### src/rtl/btb_predictor.sv
// Direct-mapped branch target buffer with 2-bit direction counters and a sequential invalidate sweep.
// Optional statistics counters are built only when BTB_STATS_EN is defined.
module btb_predictor #(
  parameter int         ENTRIES  = 16,
  parameter logic [1:0] CTR_INIT = 2'b10,
  localparam int        IDX_W    = $clog2(ENTRIES),
  localparam int        TAG_W    = 30 - IDX_W
) (
  input  logic        CLK,
  input  logic        RESET,
  input  logic [31:0] IF_PC,
  output logic        Pred_Taken,
  output logic [31:0] Pred_Target,
  input  logic        Upd_Valid,
  input  logic [31:0] Upd_PC,
  input  logic        Upd_Taken,
  input  logic [31:0] Upd_Target,
  input  logic        Upd_Pred,
  input  logic        Inv_Req,
  output logic        Busy,
  output logic [31:0] Stat_Updates,
  output logic [31:0] Stat_Mispred
);

  typedef enum logic {IDLE, SWEEP} state_t;

  function automatic logic [1:0] sat_inc(input logic [1:0] c);
    return (c == 2'b11) ? c : c + 2'd1;
  endfunction

  function automatic logic [1:0] sat_dec(input logic [1:0] c);
    return (c == 2'b00) ? c : c - 2'd1;
  endfunction

  state_t             state_q, state_d;
  logic [IDX_W-1:0]   ptr_q, ptr_d;
  logic               valid_q  [ENTRIES];
  logic               valid_d  [ENTRIES];
  logic [TAG_W-1:0]   tag_q    [ENTRIES];
  logic [TAG_W-1:0]   tag_d    [ENTRIES];
  logic [31:0]        target_q [ENTRIES];
  logic [31:0]        target_d [ENTRIES];
  logic [1:0]         ctr_q    [ENTRIES];
  logic [1:0]         ctr_d    [ENTRIES];

  logic [IDX_W-1:0] lk_idx, upd_idx;
  logic [TAG_W-1:0] lk_tag, upd_tag;
  logic             lk_hit, upd_hit, upd_accept;

  assign lk_idx  = IF_PC[IDX_W+1:2];
  assign lk_tag  = IF_PC[31:IDX_W+2];
  assign upd_idx = Upd_PC[IDX_W+1:2];
  assign upd_tag = Upd_PC[31:IDX_W+2];

  // Lookups are suppressed while sweeping so stale entries never predict.
  assign lk_hit      = (state_q == IDLE) && valid_q[lk_idx] && (tag_q[lk_idx] == lk_tag);
  assign Pred_Taken  = lk_hit && ctr_q[lk_idx][1];
  assign Pred_Target = lk_hit ? target_q[lk_idx] : 32'd0;
  assign Busy        = (state_q == SWEEP);

  assign upd_hit    = valid_q[upd_idx] && (tag_q[upd_idx] == upd_tag);
  assign upd_accept = (state_q == IDLE) && Upd_Valid && !Inv_Req;

  always_comb begin
    state_d  = state_q;
    ptr_d    = ptr_q;
    valid_d  = valid_q;
    tag_d    = tag_q;
    target_d = target_q;
    ctr_d    = ctr_q;
    case (state_q)
      IDLE: begin
        if (Inv_Req) begin
          state_d = SWEEP;
          ptr_d   = '0;
        end else if (Upd_Valid) begin
          if (upd_hit) begin
            if (Upd_Taken) begin
              ctr_d[upd_idx]    = sat_inc(ctr_q[upd_idx]);
              target_d[upd_idx] = Upd_Target;
            end else begin
              ctr_d[upd_idx]    = sat_dec(ctr_q[upd_idx]);
            end
          end else if (Upd_Taken) begin
            valid_d[upd_idx]  = 1'b1;
            tag_d[upd_idx]    = upd_tag;
            target_d[upd_idx] = Upd_Target;
            ctr_d[upd_idx]    = CTR_INIT;
          end
        end
      end
      SWEEP: begin
        valid_d[ptr_q] = 1'b0;
        if (ptr_q == IDX_W'(ENTRIES - 1)) begin
          state_d = IDLE;
          ptr_d   = '0;
        end else begin
          ptr_d   = ptr_q + IDX_W'(1);
        end
      end
      default: state_d = IDLE;
    endcase
  end

  always_ff @(posedge CLK or negedge RESET) begin
    if (!RESET) begin
      state_q <= IDLE;
      ptr_q   <= '0;
      for (int i = 0; i < ENTRIES; i++) begin
        valid_q[i]  <= 1'b0;
        tag_q[i]    <= '0;
        target_q[i] <= '0;
        ctr_q[i]    <= 2'b01;
      end
    end else begin
      state_q  <= state_d;
      ptr_q    <= ptr_d;
      valid_q  <= valid_d;
      tag_q    <= tag_d;
      target_q <= target_d;
      ctr_q    <= ctr_d;
    end
  end

`ifdef BTB_STATS_EN
  logic [31:0] stat_upd_q, stat_upd_d, stat_mis_q, stat_mis_d;

  always_comb begin
    stat_upd_d = stat_upd_q;
    stat_mis_d = stat_mis_q;
    if (upd_accept) begin
      if (stat_upd_q != 32'hFFFF_FFFF) stat_upd_d = stat_upd_q + 32'd1;
      if ((Upd_Pred != Upd_Taken) && (stat_mis_q != 32'hFFFF_FFFF))
        stat_mis_d = stat_mis_q + 32'd1;
    end
  end

  always_ff @(posedge CLK or negedge RESET) begin
    if (!RESET) begin
      stat_upd_q <= '0;
      stat_mis_q <= '0;
    end else begin
      stat_upd_q <= stat_upd_d;
      stat_mis_q <= stat_mis_d;
    end
  end

  assign Stat_Updates = stat_upd_q;
  assign Stat_Mispred = stat_mis_q;

  logic unused_bits;
  assign unused_bits = ^{IF_PC[1:0], Upd_PC[1:0]};
`else
  assign Stat_Updates = 32'd0;
  assign Stat_Mispred = 32'd0;

  logic unused_bits;
  assign unused_bits = ^{IF_PC[1:0], Upd_PC[1:0], Upd_Pred, upd_accept};
`endif

endmodule

### config.mk
export PLATFORM = asap7
export DESIGN_NAME = btb_predictor
export DESIGN_NICKNAME = d
export VERILOG_FILES = /design/src/rtl/btb_predictor.sv
export SDC_FILE = /design/constraint.sdc
export NUM_CORES = 1
export LEC_CHECK = 0
export BUFFER_PORTS_ARGS = -buffer_cell BUFx2_ASAP7_75t_R
export CAP_MARGIN = 20
export CORE_ASPECT_RATIO = 0.75
export CORE_MARGIN = 2.5
export CORE_UTILIZATION = 25
export CORNER = WC
export CTS_CLUSTER_SIZE = 30
export DETAILED_ROUTE_END_ITERATION = 12
export GPL_TIMING_DRIVEN = 0
export PLACE_DENSITY = 0.47
export SKIP_LAST_GASP = 1
export SLEW_MARGIN = 20
export SYNTH_ARGS = -nofsm -noshare
export SYNTH_HDL_FRONTEND = slang
export SYNTH_SLANG_ARGS = --single-unit
### constraint.sdc
# times in ps, capacitances in fF
create_clock -name CLK -period 1963 [get_ports CLK]
set_clock_uncertainty 10 [all_clocks]
set_input_delay 588.9 -clock CLK [delete_from_list [all_inputs] [get_ports CLK]]
set_output_delay 588.9 -clock CLK [all_outputs]
set_load 3 [all_outputs]
# ---- Word level (Yosys, flattened, before mapping)
# Index checks and enable logic that the tools add are counted.
dict set report totals {
  register_bits 981
  output_inout_bits 98
  word_cells 159
}
dict set report classes {
  n_addsub 3
  magnitude_cmp 5
  n_eq_ne 9
  muxes 52
  n_bitwise 12
  reduce_logical 12
}
# cell count
set op_table {}
lappend op_table {{512-bit bitwise mux} 1}
lappend op_table {{416-bit bitwise mux} 1}
lappend op_table {{32-bit two-way mux} 7}
lappend op_table {{26-bit binary-select mux with 4-bit select} 2}
lappend op_table {{26-bit two-way mux} 5}
lappend op_table {{32-bit binary-select mux with 4-bit select} 1}
lappend op_table {{32-bit demux with 4-bit select} 1}
lappend op_table {{26-bit demux with 4-bit select} 1}
lappend op_table {{32-bit bitwise mux} 2}
lappend op_table {{16-bit two-way mux} 4}
lappend op_table {{26-bit == test} 2}
lappend op_table {{16-bit AND} 2}
lappend op_table {{16-bit inverter} 2}
lappend op_table {{16-bit bitwise OR} 2}
lappend op_table {{16-bit case mux with 2 select lines} 1}
lappend op_table {{2-bit binary-select mux with 4-bit select} 2}
lappend op_table {{5-bit >= comparator (second input constant)} 3}
lappend op_table {{4-bit inverter with 5-bit output} 3}
lappend op_table {{2-bit two-way mux} 7}
lappend op_table {{4-bit AND reduction} 3}
lappend op_table {{5-bit by 1-bit < comparator with 1-bit output (second input constant)} 2}
lappend op_table {{2-bit != test (second input constant)} 5}
lappend op_table {{1-bit binary-select mux with 4-bit select} 2}
lappend op_table {{1-bit demux with 4-bit select} 2}
lappend op_table {{15 further kinds} 30}

# ---- Depth between registers and ports, before layout
dict set report depth {
  ltp_word 11
  depth_mapped 17
  mapped_depth_nobuf 10
}

# ---- Worst setup path before layout
# Ideal clock, no wire load.
dict set report synth_path {
  path_type {in2out}
  from {in IF_PC[2]}
  to {out Pred_Target[10]}
  t_arrival_ps 1220.0
  t_required_ps 1364.1
  path_slack_ps 144.1
  path_stages 14
  path_buffers 4
  cell_sequence {BUFx2 > BUFx2 > BUFx2 > NAND2x1 > OA211x2 > OR3x1 > OA211x2 > OAI21x1 > OA21x2 > AND5x1 > AND4x1 > AND4x1 > BUFx2 > OA21x2}
}
dict set report synth_between {
  elab_chain_len 7
  word_cells_on_any_way 14
  classes_between {eq/ne: 1; mux: 10; bitwise: 1; reduce/logical: 2}
}
# element line_no
set synth_rtl {}
lappend synth_rtl {{start: declaration} 11} ;# input logic [31:0] IF_PC,
lappend synth_rtl {{4-bit inverter with 5-bit output (not written as such) *} {56, 58}}
lappend synth_rtl {{26-bit binary-select mux with 4-bit select or 1-bit binary-select mux with 4-bit select (tied branches)} 56} ;# assign lk_hit = (state_q == IDLE) && valid_q[lk_idx] && (tag_q[lk_idx] == lk_tag);
lappend synth_rtl {{26-bit two-way mux (not written as such) or 1-bit two-way mux (tied branches) (2 in a row)} 56}
lappend synth_rtl {{26-bit == test or 1-bit logical AND (tied branches)} 56}
lappend synth_rtl {{1-bit logical AND} 56}
lappend synth_rtl {{32-bit two-way mux *} 58} ;# assign Pred_Target = lk_hit ? target_q[lk_idx] : 32'd0;
lappend synth_rtl {{end: declaration} 13} ;# output logic [31:0] Pred_Target,
# Mark *: on every way between the ends. The rest lies on a longest branch, timed or not. The select of a mux whose other input is x is not followed.

# ---- Worst setup path after layout
dict set report layout_path {
  from {in IF_PC[4]}
  to {out Pred_Taken}
}
dict set report layout_between {
  elab_chain_len 7
  word_cells_on_any_way 14
  classes_between {eq/ne: 1; mux: 9; bitwise: 1; reduce/logical: 3}
}
# element line_no
set layout_rtl {}
lappend layout_rtl {{4-bit inverter with 5-bit output (not written as such) *} {56, 57}}
lappend layout_rtl {{26-bit binary-select mux with 4-bit select or 1-bit binary-select mux with 4-bit select (tied branches)} 56}
lappend layout_rtl {{26-bit two-way mux (not written as such) or 1-bit two-way mux (tied branches) (2 in a row)} 56}
lappend layout_rtl {{26-bit == test or 1-bit logical AND (tied branches)} 56}
lappend layout_rtl {{1-bit logical AND} 56}
lappend layout_rtl {{1-bit logical AND *} 57} ;# assign Pred_Taken = lk_hit && ctr_q[lk_idx][1];
lappend layout_rtl {{end: declaration} 12} ;# output logic Pred_Taken,
# Marks and branches as above.

==> flow_metrics.tcl <==
set metrics [dict create \
    maxSlewHeadroom 0.340 \
    h-tree-depth 3 \
    core_mm2 0.00342 \
    path_class "primary input to output port" \
    yosysUniqueCellTypes 43 \
    diodes 0 \
    p_per_area_mw_per_mm2 1350 \
    vias 78874 \
    postCtsHoldBufs 0 \
    drtAntennaViolNets 0 \
    seq_area_um2 372 \
    crit_path_max_fanout 10 \
    area_delta_synth_final_pct 13.8 \
    drtIter0Drc 2545 \
    synth_compound_area_frac 0.236 \
    crit_path_top_delay_cell "OA211x2" \
    crit_start "IF_PC[4]" \
    fmax_ghz 0.506 \
    avgSynthCellArea_um2 0.130 \
    synth-simple-area-share 0.233 \
    worstPathCellList "BUFx2 -> INVx2 -> BUFx4f -> BUFx4f -> OA211x2 -> OA21x2 -> OAI21x1 -> AO21x1 -> AND4x1 -> AND4x1 -> AND4x1 -> AND4x2 -> BUFx6f -> BUFx3 -> OA21x2 -> BUFx2" \
    crit_top_cell "AND4x1" \
    min-delay-start "ctr_q[18]" \
    final_layout_size_suffix_gt1_frac 0.235 \
    drt-m2-wl_mm 15.0 \
    finalNonFillerCells 8495 \
    drc 0 \
    critPathTopFamily "buffers and inverters" \
    track_usage 0.115 \
    syn_area_um2 863 \
    arrival_ps 1378 \
    drv_slew 0 \
    yosys_warnings 1 \
    yosysTopAreaCellShare 0.431 \
    firstDrtPassIters 5 \
    cpPeakStageDelay_ps 72 \
    rows 187 \
    post_drt_wl_per_cell_um 4.87 \
    fin_crit_ps 1977 \
    synthArstFlopShare 1.00 \
    vias_per_cell 9.28 \
    p_leak_nw 10300 \
    clk_pin_slew_ps 21 \
    critPathBufInv 7 \
    cts-root-buf "BUFx16f" \
    worst_slew_pin_slew_ps 211 \
    cts_buffer_depth 3 \
    synth_flop_cell "DFFASRHQNx1" \
    ys_top_cells_by_count "981 x DFFASRHQNx1, 976 x AO21x1, 678 x NAND2x1, 675 x INVx1, 653 x OA211x2" \
    clock-sinks 981 \
    synthAdderAreaFrac 0.000304 \
    regToRegStartpoint "tag_q[256]" \
    setup_viol 33 \
    ios 200 \
    hold_class "flop to flop" \
    multiInputGateArea_um2 410 \
    stdcell_area_um2 983 \
    synth-xor-area-share 0.00483 \
    cts_tree "built" \
    die_h_um 55.9 \
    grt_pass1_wl_mm 52.8 \
    seq_area_frac_synth 0.431 \
    wl_m3_mm 16.9 \
    cts_buffers 67 \
    dp_cells 8370 \
    clock_latency_ps 137 \
    maxCapViolCount 0 \
    cp-end-kind "output port" \
    timing.final.crit_share 1.01 \
    nNetsFinal 7981 \
    status "finished, violations left" \
    placedInstanceArea_um2 943 \
    grt_pass1_vias 61125 \
    yosys_register_bits 981 \
    wl_m4_mm 7.89 \
    dieArea_mm2 0.00407 \
    finalPower_mw 1.33 \
    violations "negative setup slack" \
    portBuffers 115 \
    initial_core_util 0.252 \
    die_w_um 72.9 \
    worst_slack_ps -13.5 \
    rsz0062_at_grt "false" \
    gp_congestion 0.695 \
    worstSetupStartpointType "primary input" \
    peakVddDrop_mv 0.625 \
    dp_hpwl_mm 30.3 \
    place_ws_ps -180 \
    nFillCells 15844 \
    wirelength_mm 41.4 \
    synth_comb_area_leader "compound AO/OA/AOI/OAI gates" \
    yosys.area.top_type "DFFASRHQNx1" \
    hold_viol 0 \
    grt_max_degree 57 \
    grt_overflow 0 \
    syn_inst 6629 \
    synth_area_leaders "DFFASRHQNx1 43%, AO21x1 9.9%, OA211x2 8.8%" \
    fin_hold_ws_ps 72.9 \
    final_util 0.287 \
    cp_data_required_time_ps 1364 \
    top_layer_used "M7" \
    yosysMostFrequentCell "DFFASRHQNx1" \
    tns_ps -221 \
]
[final cells by class]
| class | instances | share of cell area |
|---|---|---|
| buffer | 694 | 0.0557 |
| clock buffer | 105 | 0.0350 |
| clock inverter | 17 | 0.00249 |
| inverter | 675 | 0.0301 |
| multi-input combinational | 4277 | 0.417 |
| sequential | 981 | 0.378 |
| tap | 563 | 0.0167 |
| tie | 1045 | 0.0465 |
| timing repair buffer | 138 | 0.0178 |
[layer usage]
metal | track usage | vias to the layer above
M4 | 0.0773 | 994
M5 | 0.0264 | 118
M7 | 0 | -
M1 | - | 23793
M6 | 0.00109 | 2
M2 | 0.270 | 45128
M3 | 0.198 | 8839
[logic make-up after synthesis]
| logic type | count (synthesis) |
|---|---|
| and+or+nand+nor | 2259 |
| AOI/OAI and AO/OA | 1990 |
| buffers and inverters | 1369 |
| DFF | 981 |
| xor gates and xnor gates | 26 |
| adders and majority gates | 2 |
| other | 2 |
[placed cells by master, fill, tap and decap left out, drive strengths merged, types with 25 or more instances in the layout]
master     count
DFFASRHQN    981
OA211        653
OR4           37
NAND2        694
BUF          937
INV          689
XNOR2         25
NOR2         587
AND3         542
AND2          37
OAI21         54
OA21         116
TIELO         64
OR3          289
AOI21         95
TIEHI        981
AND4          36
AO21        1004
[worst register-to-register path, delay by kind of cell, from the launching register on]
family                 cells  stage delay [ps]
and+or+nand+nor            6              398
AOI/OAI and AO/OA          4              205
buffers and inverters      3              177
DFF                        1              112
[sequential cells by signal, indices dropped and copies added, names as in the netlist]
name,cells
Busy,1
ctr_q,32
valid_q,16
target_q,512
tag_q,416
ptr_q,4
[path summary, 6_finish.rpt]
check,to,slack (ps),cells after the start
max in group asynchronous,target_q[337],950,7
min in group asynchronous,tag_q[86],447,1
max,Pred_Taken,-14,16
min reg2reg,ctr_q[18],73,1
min,ctr_q[18],73,1
max reg2reg,tag_q[38],1028,13
[power by group]
| part | total [mW] | internal, mW | switching (mW) |
|---|---|---|---|
| Clock | 0.502 | 0.309 | 0.191 |
| Combinational | 0.317 | 0.141 | 0.170 |
| Sequential | 0.507 | 0.459 | 0.0460 |
[repair_timing]
action,in CTS,in global routing
setup buffers,1,1
setup endpoints to repair,33,33
pin swaps,2,2
resized for setup,121,26
cloned,0,1
endpoints found under the hold margin,0,0
No activity file was read; power rests on OpenSTA's default activity.
